File: src/rtl/rd_initiator.sv
// Read initiator: takes a burst command, issues one request per beat to an
// addr/data/rdy responder with a bounded wait, and streams each result out.
module rd_initiator #(
   parameter int ADDR = 22,
   parameter int DATA = 5,
   parameter int LEN  = 4,
   parameter int WAIT = 10
) (
   input  logic            clk,
   input  logic            rst,
   input  logic            cmd_valid,
   output logic            cmd_ready,
   input  logic [ADDR-1:0] cmd_addr,
   input  logic [LEN-1:0]  cmd_len,
   output logic            req,
   output logic [ADDR-1:0] addr,
   input  logic            rdy,
   input  logic [DATA-1:0] data,
   output logic            res_valid,
   input  logic            res_ready,
   output logic [DATA-1:0] res_data,
   output logic            res_err,
   output logic            busy,
   output logic            done,
   output logic [1:0]      dbg_state
);

   // Handshakes: a transfer happens on a rising edge where valid && ready;
   // the sender holds its payload stable until then, and ready never
   // depends combinationally on valid.

   localparam int WW = (WAIT <= 1) ? 1 : $clog2(WAIT);
   localparam logic [WW-1:0] WAIT_LAST = WW'((WAIT == 0) ? 0 : WAIT - 1);

   typedef enum logic [1:0] {
      IDLE = 2'd0,
      REQ  = 2'd1,
      OUT  = 2'd2
   } state_t;

   state_t          state, state_nx;
   logic [ADDR-1:0] cur_addr, cur_addr_nx;
   logic [LEN-1:0]  remaining, remaining_nx;
   logic [WW-1:0]   wait_cnt, wait_cnt_nx;
   logic [DATA-1:0] res_data_q, res_data_nx;
   logic            res_err_q, res_err_nx;
   logic            cmd_ready_q, cmd_ready_nx;
   logic            done_q, done_nx;

   always_ff @(posedge clk or negedge rst) begin
      if (!rst) begin
         state       <= IDLE;
         cur_addr    <= '0;
         remaining   <= '0;
         wait_cnt    <= '0;
         res_data_q  <= '0;
         res_err_q   <= 1'b0;
         cmd_ready_q <= 1'b0;
         done_q      <= 1'b0;
      end else begin
         state       <= state_nx;
         cur_addr    <= cur_addr_nx;
         remaining   <= remaining_nx;
         wait_cnt    <= wait_cnt_nx;
         res_data_q  <= res_data_nx;
         res_err_q   <= res_err_nx;
         cmd_ready_q <= cmd_ready_nx;
         done_q      <= done_nx;
      end
   end

   always_comb begin
      state_nx     = state;
      cur_addr_nx  = cur_addr;
      remaining_nx = remaining;
      wait_cnt_nx  = wait_cnt;
      res_data_nx  = res_data_q;
      res_err_nx   = res_err_q;
      done_nx      = 1'b0;

      case (state)
         IDLE: begin
            if (cmd_valid && cmd_ready_q) begin
               cur_addr_nx  = cmd_addr;
               remaining_nx = cmd_len;
               wait_cnt_nx  = '0;
               state_nx     = REQ;
            end
         end
         REQ: begin
            // Saturating count keeps WAIT=0 (no timeout) from wrapping.
            if (wait_cnt != {WW{1'b1}}) begin
               wait_cnt_nx = wait_cnt + 1'b1;
            end
            // A response on the final wait cycle still counts as success.
            if (rdy) begin
               res_data_nx = data;
               res_err_nx  = 1'b0;
               state_nx    = OUT;
            end else if ((WAIT != 0) && (wait_cnt == WAIT_LAST)) begin
               res_data_nx = '0;
               res_err_nx  = 1'b1;
               state_nx    = OUT;
            end
         end
         OUT: begin
            if (res_ready) begin
               if (res_err_q || (remaining == '0)) begin
                  state_nx = IDLE;
                  done_nx  = 1'b1;
               end else begin
                  cur_addr_nx  = cur_addr + 1'b1;
                  remaining_nx = remaining - 1'b1;
                  wait_cnt_nx  = '0;
                  state_nx     = REQ;
               end
            end
         end
         default: begin
            state_nx = IDLE;
         end
      endcase

      // Registered so it reads 0 during reset and rises one edge after release.
      cmd_ready_nx = (state_nx == IDLE);
   end

   assign cmd_ready = cmd_ready_q;
   assign req       = (state == REQ);
   assign addr      = cur_addr;
   assign res_valid = (state == OUT);
   assign res_data  = res_data_q;
   assign res_err   = res_err_q;
   assign busy      = (state != IDLE);
   assign done      = done_q;
   assign dbg_state = state;

endmodule

File: config.mk
export PLATFORM = ihp-sg13g2
export DESIGN_NAME = rd_initiator
export DESIGN_NICKNAME = d
export VERILOG_FILES = /design/src/rtl/rd_initiator.sv
export SDC_FILE = /design/constraint.sdc
export NUM_CORES = 1
export LEC_CHECK = 0
export BUFFER_PORTS_ARGS = -buffer_cell sg13g2_buf_2
export CAP_MARGIN = 20
export CORE_MARGIN = 17
export CORE_UTILIZATION = 55
export CTS_BUF_LIST = sg13g2_buf_8
export CTS_CLUSTER_DIAMETER = 150
export CTS_CLUSTER_SIZE = 7
export DETAILED_ROUTE_END_ITERATION = 12
export PLACE_DENSITY = 0.83
export REMOVE_ABC_BUFFERS = 1
export SLEW_MARGIN = 40
export SYNTH_ARGS = -nofsm -noshare
export SYNTH_HDL_FRONTEND = slang
export SYNTH_SLANG_ARGS = --single-unit
File: constraint.sdc
create_clock -name clk -period 1.35 [get_ports clk]
set_clock_uncertainty 0.05 [all_clocks]
set_input_delay 0.27 -clock clk [delete_from_list [all_inputs] [get_ports clk]]
set_output_delay 0.27 -clock clk [all_outputs]
set_load 0.005 [all_outputs]
==> results of run 1 <==
## synth_stat cells (all sizes together), types with 6 or more instances
cell type	number	share of area [%]
dfrbpq	40	44
and2	12	2.4
a21oi	11	2.2
nand2	13	2.1
nand2b	9	1.8
buf	17	4.6
a221oi	8	2.6
nand4	10	2.4
nor3	12	2.6
and4	7	2.3
a22oi	7	1.7
nand3	17	3.5
inv	24	3.0
nor2	34	5.6
nand3b	6	1.7
nor4	14	4.9
a21o	18	5.1
o21ai	20	4.1
## through the flow
step | TNS [ns] | util, %
3_3_place_gp | 0 | 66.71
2_1_floorplan | -31.80 | -
4_1_cts | 0 | 69.54
6_report | 0 | 70.17
3_5_place_dp | -0.004042 | 66.71
5_1_grt | -0.008129 | 70.17
## cell usage in the layout, fill, tap and decap left out
master	count
sg13g2_nand2b_1	9
sg13g2_nand3b_1	6
sg13g2_mux2_1	1
sg13g2_dfrbpq_1	40
sg13g2_nor4_1	7
sg13g2_nor2_2	1
sg13g2_nor3_1	11
sg13g2_buf_4	4
sg13g2_a22oi_1	7
sg13g2_buf_2	81
sg13g2_a21oi_1	11
sg13g2_or4_1	1
sg13g2_and3_1	2
sg13g2_a21o_1	18
sg13g2_inv_4	1
sg13g2_nor2_1	33
sg13g2_nand4_1	10
sg13g2_buf_1	27
sg13g2_and2_1	12
sg13g2_nor3_2	1
sg13g2_nor2b_1	4
sg13g2_nor4_2	7
sg13g2_or2_1	2
sg13g2_buf_8	9
sg13g2_inv_1	23
sg13g2_o21ai_1	20
sg13g2_a221oi_1	8
sg13g2_nand2_1	13
sg13g2_xnor2_1	3
sg13g2_nand3_1	17
sg13g2_and4_1	7
## metal layers
metal / global-route usage (%) / vias up / part of all wire [%]
Metal5: 0 / - / 0
Metal1: - / 1284 / -
Metal3: 13.72 / 68 / 43
Metal2: 24.01 / 1091 / 52
Metal4: 0.2774 / 0 / 4.8
## worst reg2reg max path, stage delays in order, from the launching register on
cell             delay, ns
sg13g2_dfrbpq_1       0.23
sg13g2_buf_2          0.14
sg13g2_nand2b_1       0.16
sg13g2_buf_2          0.15
sg13g2_nor4_2         0.20
sg13g2_and4_1         0.22
sg13g2_nor4_2         0.05
## power breakdown
group          switching, mW  total (mW)  internal [mW]
sequential             0.346        2.71           2.36
clock                  0.299       0.788          0.489
combinational           1.05        2.00          0.949
## sequential cells by signal, summed over array words and instances (netlist names)
name / count
wait_cnt: 4
addr: 22
dbg_state: 2
done: 1
remaining: 4
res_data: 5
cmd_ready: 1
res_err: 1
## final timing paths
check / endpoint / cells past startpoint
max: res_valid / 5
min: dbg_state[1] / 2
max reg2reg: addr[17] / 6
min reg2reg: res_data[2] / 1
max in group asynchronous: addr[15] / 2
min in group asynchronous: res_data[0] / 1
## cell type report
type	count	area [um2]	area share, %
multi-input combinational	211	2179	39.79
sequential	40	1960	35.79
timing repair buffer	112	988.8	18.06
clock buffer	9	212.3	3.877
inverter	24	136.1	2.485
## timing repair
item / in CTS / in global routing
resized for setup: 1 / 10
gates cloned: 0 / 0
pin swaps: 0 / 2
setup buffers: 1 / 1
setup endpoints to repair: 2 / 15
## cell families after synthesis
| family | count (synthesis) | share of synthesized area (%) |
|---|---|---|
| AO/OA/AOI/OAI | 64 | 15.72 |
| XOR/XNOR | 3 | 0.9753 |
| buffers and inverters | 41 | 7.558 |
| flip-flops | 40 | 43.89 |
| multiplexers | 1 | 0.4064 |
| AND/OR/NAND/NOR | 143 | 31.45 |
==> implementation parameters, run 1 <==
Parameter                              Value

Clock tree
  CTS tree ... built
  Number of clock sinks ... 40
  Clock Path Buffers ... 2
  Cts bufs inserted ... 9
  Clk pin slew, worst setup/hold paths ... 0.03 ns
  CTS root buffer ... sg13g2_buf_8
  Latest clock arrival within the worst-skew pair ... 0.17 ns
  Post-CTS Hold Fix Bufs ... 0
  Htree depth ... 3

Cells and area
  Finished Cell Area ... 0.005476 mm2
  Layout fillers ... 397
  Post-Layout Cell Count ... 396
  Fraction of final layout cells with drive strength greater than 1 ... 26.26%
  ANT cells ... 0
  NumNets Final ... 434
  P&R area growth vs syn ... 22.63%

STA
  Time the final worst path needs with I/O delays and setup ... 1.310 ns
  Setup repair after global routing missed its margin ... yes
  Worst hold margin ... 0.2197 ns
  Achievable frequency ... 0.7636 GHz
  Final setup viols ... 0
  Fraction of the cycle the final worst path needs ... 97.00%
  Setup WS post-layout ... 0.04049 ns
  Relative max-transition margin ... 87.28%
  Pins over their fanout limit ... 0
  Number of failing hold endpoints at the final stage ... 0
  Max-slew violation count ... 0
  Actual transition at the worst max-transition pin ... 0.3189 ns

Routing
  Wire per inst ... 25.00 um
  Metal3 wire length ... 4.296 mm
  Drt pass-1 iters ... 4
  Detail-routed via count per cell ... 6.169
  Detailed-routed wire length on Metal4 ... 476 um
  Metal2 Routed Length ... 5.126 mm
  Wirelength, routed ... 9.899 mm
  DRT iter0 DRCs ... 175
  ANT nets after route ... 0
  Total via count in the routed design ... 2,443
  Residual DRC count ... 0

Yosys
  Average size of a mapped cell ... 15.29 um2
  Most used flip-flop cell after synthesis ... sg13g2_dfrbpq_1
  Synthesized cell area ... 0.004465 mm2
  Warning count from the yosys run ... 1
  Number of library cell types mapped by synthesis ... 31
  Total of flip-flops plus latches after synthesis ... 40
  Synthesized netlist cell count ... 292
  Proportion of synthesized chip area in sequential cells ... 43.89%

Setup path
  Timing startpoint of the critical path ... dbg_state[1]
  CP Launch Type ... register
  Setup slack on the worst flop-to-flop path ... 0.04 ns
  Total buffers and inverters traversed by the critical path ... 4
  Standard cell with the maximum stage delay on the critical path ... sg13g2_dfrbpq_1
  Required time reported for the critical path endpoint ... 1.03 ns
  Data arrival, critical path ... 0.99 ns
  Crit path top cell by count ... sg13g2_buf_2
  Sort of element at the end of the critical path ... primary output
  Crit path cell chain ... buf_2 -> nand2b_1 -> inv_4 -> buf_1 -> buf_2
  Peak fanout along the critical path ... 7
  Crit-path max cell delay ... 0.23 ns
  Startpoint of the most critical register-to-register path ... dbg_state[1]
  Crit Path Class ... register to primary output
  Family of cells with the greatest summed delay on the critical path ... buffers and inverters

Power and ir drop
  Ratio of total power to cell area ... 1004 mW/mm2
  Worst supply voltage drop on vdd ... 12.23 mV
  Leak Pwr ... 175.9 nW
  Total power after layout ... 5.497 mW

Global route
  First-pass GRT wire length ... 15.93 mm
  GRT Overall Usage ... 9.159%
  Number of antenna violations at the first check in global routing ... 0
  Maximum number of pins on one net before global-route repair ... 9
  Via count of the first global-routing pass ... 2,509
  Global route total overflow ... 0

Placement
  Worst slack at placement ... -0.004042 ns
  Placement Cell Area ... 0.005206 mm2
  Number of placed cells counting well taps ... 385
  Detail Placement HPWL ... 7.779 mm
  Port Buffer Count ... 70
  Routability cong. ... 0.5269

Floorplan
  Number of top-level design ports ... 71
  Number of well taps ... 0
  Core ar. ... 0.007804 mm2
  # rows ... 23
  Die width ... 124.1 um
  Initial Util ... 57.22%
  Die height ... 124.1 um
  Die area ... 0.01540 mm2

Min path
  Min-Delay Startpoint ... res_ready
  Class of the tightest hold or removal check ... primary input to register

Flow run
  Number of maximum-capacitance constraint violations ... 0

Status
  Result of the run ... finished clean
Power figures use the tool's default switching activity.
==> inputs of run 2 (changes only) <==
--- a/config.mk
+++ b/config.mk
@@ -5,7 +5,7 @@
 export SDC_FILE = /design/constraint.sdc
 export NUM_CORES = 1
 export LEC_CHECK = 0
-export BUFFER_PORTS_ARGS = -buffer_cell sg13g2_buf_2
+export BUFFER_PORTS_ARGS = -buffer_cell sg13g2_buf_1
 export CAP_MARGIN = 20
 export CORE_MARGIN = 17
 export CORE_UTILIZATION = 55
==> implementation parameters, run 2 (synthesized netlist as in run 1, its figures left out) <==
Parameter                              Value

Global route
  Via count of the first global-routing pass ... 2,516
  Number of antenna violations at the first check in global routing ... 0
  First-pass GRT wire length ... 16.03 mm
  Maximum number of pins on one net before global-route repair ... 9
  Global route total overflow ... 0
  GRT Overall Usage ... 9.166%

Routing
  Residual DRC count ... 0
  Wirelength, routed ... 9.975 mm
  ANT nets after route ... 0
  Total via count in the routed design ... 2,493
  DRT iter0 DRCs ... 134
  Detail-routed via count per cell ... 6.217
  Drt pass-1 iters ... 4
  Wire per inst ... 24.88 um

Clock tree
  CTS tree ... built
  Cts bufs inserted ... 9
  Latest clock arrival within the worst-skew pair ... 0.17 ns
  Number of clock sinks ... 40
  CTS root buffer ... sg13g2_buf_8
  Clock Path Buffers ... 2
  Htree depth ... 3
  Clk pin slew, worst setup/hold paths ... 0.03 ns
  Post-CTS Hold Fix Bufs ... 0

Setup path
  Sort of element at the end of the critical path ... register
  Terminus of the critical flop-to-flop path ... addr[9]
  Required time reported for the critical path endpoint ... 1.35 ns
  Data arrival, critical path ... 1.29 ns
  CP Launch Type ... register
  Peak fanout along the critical path ... 8
  Setup slack on the worst flop-to-flop path ... 0.06 ns
  Startpoint of the most critical register-to-register path ... addr[2]
  Crit Path Class ... register to register
  Worst Reg-to-Reg Cells ... 5

Power and ir drop
  Leak Pwr ... 177.9 nW
  Total power after layout ... 5.395 mW
  Worst supply voltage drop on vdd ... 17.19 mV
  Ratio of total power to cell area ... 1004 mW/mm2

Status
  Result of the run ... finished clean

Cells and area
  Post-Layout Cell Count ... 401
  NumNets Final ... 439
  Fraction of final layout cells with drive strength greater than 1 ... 7.731%
  ANT cells ... 0
  Max reg flops ... 22
  Commonest non-fill, non-tap cells in the layout ... 106 x sg13g2_buf_1, 39 x sg13g2_dfrbpq_1, 33 x sg13g2_nor2_1
  Layout fillers ... 396
  End-of-flow core utilization ... 68.87%
  P&R area growth vs syn ... 20.36%
  Most frequent standard cell in the layout excluding fill and tap cells ... sg13g2_buf_1

STA
  Number of failing hold endpoints at the final stage ... 0
  Setup repair after global routing missed its margin ... yes
  Final setup viols ... 0
  Relative max-transition margin ... 85.62%
  Achievable frequency ... 0.7767 GHz
  Pins over their fanout limit ... 0
  Max-slew violation count ... 0
  Setup WS post-layout ... 0.06257 ns
  Actual transition at the worst max-transition pin ... 0.3606 ns
  Time the final worst path needs with I/O delays and setup ... 1.287 ns
  Final total negative setup slack ... 0 ns
  Fraction of the cycle the final worst path needs ... 95.36%

Flow run
  Number of maximum-capacitance constraint violations ... 0

Placement
  Routability cong. ... 0.5449
  Port Buffer Count ... 70
  Detail Placement HPWL ... 7.877 mm
  Worst slack at placement ... -0.007263 ns
  Number of placed cells counting well taps ... 387

Floorplan
  # rows ... 23
  Die width ... 124.1 um
  Number of well taps ... 0
  Number of top-level design ports ... 71
  Initial Util ... 57.22%
  Die area ... 0.01540 mm2
  Die height ... 124.1 um
  Core ar. ... 0.007804 mm2

Min path
  Sink of the worst hold path ... addr[2]
  Class of the tightest hold or removal check ... primary input to register
  Min-Delay Startpoint ... cmd_addr[2]
  WHS Path Cells ... 3
==> run 2: changes by cell type in the layout (fill, tap and decap cells not counted), sizes merged <==
cell,delta
buf,+5
==> run 2: worst max-delay path, cell delays in order, from the launching register on <==
cell             delay [ns]
sg13g2_dfrbpq_1        0.23
sg13g2_nand4_1         0.14
sg13g2_buf_2           0.15
sg13g2_nor4_1          0.31
sg13g2_and4_1          0.24
sg13g2_nor4_1          0.05
==> run 2: cell type report <==
| type | count | area (um2) | share of cell area, % |
|---|---|---|---|
| clock buffer | 9 | 212.3 | 3.950 |
| sequential | 40 | 1961 | 36.50 |
| inverter | 24 | 132.5 | 2.465 |
| timing repair buffer | 117 | 894.5 | 16.64 |
| multi-input combinational | 211 | 2174 | 40.45 |
==> run 2: how the worst max path moves through the flow <==
stage	start	end	slack, ns	depth (start not counted)
global placement	res_ready	addr[12]	0.05	7
global route	addr[4]	addr[9]	-0.04	4
finish	addr[2]	addr[9]	0.06	5
detailed placement	cmd_valid	addr[12]	-0.007	7
floorplan	dbg_state[1]	addr[1]	-1.26	4
CTS	addr[1]	addr[18]	0.04	6
==> run 2: stage by stage <==
stage | instance area (um2) | hold WS [ns]
final | 5374 | 0.2238
after global routing | 5374 | 0.2235
after CTS | 5322 | 0.2156
after detailed placement | 5109 | 0.2512
after global placement | 5109 | 0.2460
after floorplan | 4260 | 0.2291
==> run 2: timing repair <==
action	4_1_cts	5_1_grt
endpoints found under the hold margin	0	0
setup endpoints to repair	0	13
gates resized for setup	0	5
setup buffers	0	5
==> run 2: where the power goes <==
part           switching (mW)  internal [mW]
Clock                   0.297          0.489
Sequential              0.339           2.37
Combinational            1.06          0.844
Total                    1.70           3.70
==> run 2: layer usage <==
metal	up-vias	routed length (um)	track usage, %
Metal2	1122	5143	23.83
Metal3	74	4396	13.99
Metal1	1295	-	-
Metal4	2	422	0.1233
Metal5	-	12	0
==> inputs of run 3 (changes only) <==
--- a/config.mk
+++ b/config.mk
@@ -8,12 +8,14 @@
 export BUFFER_PORTS_ARGS = -buffer_cell sg13g2_buf_1
 export CAP_MARGIN = 20
 export CORE_MARGIN = 17
-export CORE_UTILIZATION = 55
-export CTS_BUF_LIST = sg13g2_buf_8
+export CORE_UTILIZATION = 54
+export CTS_BUF_LIST = sg13g2_buf_8 sg13g2_buf_16
 export CTS_CLUSTER_DIAMETER = 150
 export CTS_CLUSTER_SIZE = 7
 export DETAILED_ROUTE_END_ITERATION = 12
-export PLACE_DENSITY = 0.83
+export MAX_ROUTING_LAYER = Metal4
+export PLACE_DENSITY = 0.82
+export RECOVER_POWER = 50
 export REMOVE_ABC_BUFFERS = 1
 export SLEW_MARGIN = 40
 export SYNTH_ARGS = -nofsm -noshare
==> implementation parameters, run 3 (synthesized netlist as in run 1, its figures left out) <==
Parameter                              Value

Status
  Result of the run ... finished clean

Global route
  Number of antenna violations at the first check in global routing ... 0
  Maximum number of pins on one net before global-route repair ... 9
  GRT Overall Usage ... 12.64%
  Global route total overflow ... 0
  Via count of the first global-routing pass ... 2,444
  First-pass GRT wire length ... 15.65 mm

STA
  Number of failing hold endpoints at the final stage ... 0
  Final setup viols ... 0
  Setup repair after global routing missed its margin ... no
  Time the final worst path needs with I/O delays and setup ... 1.274 ns
  Pins over their fanout limit ... 0
  Actual transition at the worst max-transition pin ... 0.3491 ns
  Max-slew violation count ... 0
  Achievable frequency ... 0.7848 GHz
  Worst hold margin ... 0.2180 ns
  Relative max-transition margin ... 86.08%
  Fraction of the cycle the final worst path needs ... 94.39%

Min path
  Class of the tightest hold or removal check ... primary input to register
  WHS Path Cells ... 3
  Min-Delay Startpoint ... cmd_addr[2]
  Sink of the worst hold path ... addr[2]

Routing
  Total via count in the routed design ... 2,433
  Detail-routed via count per cell ... 6.113
  DRT iter0 DRCs ... 163
  Metal3 wire length ... 4.288 mm
  Metal2 Routed Length ... 5.388 mm
  Residual DRC count ... 0
  Drt pass-1 iters ... 4
  Wire per inst ... 25.03 um
  Wirelength, routed ... 9.961 mm
  ANT nets after route ... 0
  Detailed-routed wire length on Metal4 ... 283 um

Cells and area
  Most frequent standard cell in the layout excluding fill and tap cells ... sg13g2_buf_1
  Commonest non-fill, non-tap cells in the layout ... 105 x sg13g2_buf_1, 39 x sg13g2_dfrbpq_1, 33 x sg13g2_nor2_1
  NumNets Final ... 436
  ANT cells ... 0
  P&R area growth vs syn ... 19.91%
  Layout fillers ... 420
  Fraction of final layout cells with drive strength greater than 1 ... 7.286%
  Max reg flops ... 22

Placement
  Port Buffer Count ... 70
  Routability cong. ... 0.6574
  Detail Placement HPWL ... 7.874 mm

Floorplan
  Die height ... 124.9 um
  Die width ... 124.9 um
  Initial Util ... 56.91%
  Die area ... 0.01561 mm2
  Number of top-level design ports ... 71
  Number of well taps ... 0
  # rows ... 23
  Core ar. ... 0.007845 mm2

Clock tree
  CTS root buffer ... sg13g2_buf_8
  Post-CTS Hold Fix Bufs ... 0
  Number of clock sinks ... 40
  CTS tree ... built
  Latest clock arrival within the worst-skew pair ... 0.18 ns
  Htree depth ... 3
  Clk pin slew, worst setup/hold paths ... 0.03 ns
  Cts bufs inserted ... 9
  Clock Path Buffers ... 2

Flow run
  Number of maximum-capacitance constraint violations ... 0

Setup path
  Terminus of the critical flop-to-flop path ... addr[5]
  Peak fanout along the critical path ... 8
  Crit Path Class ... register to register
  Startpoint of the most critical register-to-register path ... dbg_state[1]
  Sort of element at the end of the critical path ... register
  Setup slack on the worst flop-to-flop path ... 0.08 ns
  CP Launch Type ... register
  Data arrival, critical path ... 1.28 ns
  Worst Reg-to-Reg Cells ... 6
  Required time reported for the critical path endpoint ... 1.36 ns

Power and ir drop
  Worst supply voltage drop on vdd ... 7.127 mV
  Ratio of total power to cell area ... 1009 mW/mm2
  Total power after layout ... 5.404 mW
  Leak Pwr ... 177.0 nW
==> run 3: changes by cell type in the layout (fill, tap and decap cells not counted) <==
| cell | before | now |
|---|---|---|
| sg13g2_buf_2 | 8 | 6 |
| sg13g2_buf_1 | 106 | 105 |
| sg13g2_nand2b_1 | 8 | 9 |
| sg13g2_nand2b_2 | 1 | 0 |
| sg13g2_nor4_1 | 8 | 7 |
| sg13g2_nor4_2 | 6 | 7 |
==> run 3: worst max path at each step <==
stage	from	endpoint	slack, ns	cells past startpoint
4_1_cts	dbg_state[1]	addr[5]	0.03	6
3_5_place_dp	res_ready	addr[5]	-0.01	7
5_1_grt	addr[2]	addr[17]	0.0008	6
3_3_place_gp	cmd_valid	addr[9]	0.04	7
2_1_floorplan	dbg_state[1]	addr[1]	-1.26	4
6_report	dbg_state[1]	addr[5]	0.08	6
==> run 3: repair_timing <==
item,in CTS,in global routing
hold endpoints to repair,0,0
setup buffers,0,3
setup endpoints to repair,0,24
resized for setup,0,7
==> run 3: layout make-up <==
cell class	count	area (um2)	area share [%]
Multi-Input combinational cell	211	2179	40.70
Sequential cell	40	1961	36.63
Timing Repair Buffer	114	869.1	16.23
Clock buffer	9	212.3	3.965
Inverter	24	132.5	2.474
==> run 3: worst max-delay path: stages, from the launching register on <==
cell and delay, ns:
sg13g2_dfrbpq_2 0.23, sg13g2_nand3b_1 0.13, sg13g2_a221oi_1 0.21, sg13g2_buf_4 0.18
sg13g2_buf_1 0.16, sg13g2_a21oi_1 0.09, sg13g2_a21o_1 0.11
==> run 3: stage by stage <==
step | setup TNS (ns) | utilization (%) | setup WS [ns] | cell area (um2) | cells
after floorplan | -31.80 | - | -1.260 | 4260 | 275
after global routing | 0 | 68.25 | 0.0007954 | 5354 | 398
after CTS | 0 | 67.78 | 0.02887 | 5318 | 395
after global placement | 0 | 65.08 | 0.04283 | 5106 | 386
final | 0 | 68.25 | 0.07574 | 5354 | 398
after detailed placement | -0.01230 | 65.08 | -0.01230 | 5106 | 386
==> run 3: power by group <==
group          switching, mW  internal [mW]
registers              0.359           2.37
clock network          0.301          0.488
logic                   1.05          0.845
total                   1.71           3.70
==> run 3: routing by layer <==
metal | vias to the layer above | part of all wire [%] | GRT usage [%]
Metal1 | 1288 | - | -
Metal5 | - | 0 | -
Metal2 | 1102 | 54 | 23.84
Metal4 | 0 | 2.8 | 0
Metal3 | 43 | 43 | 13.73
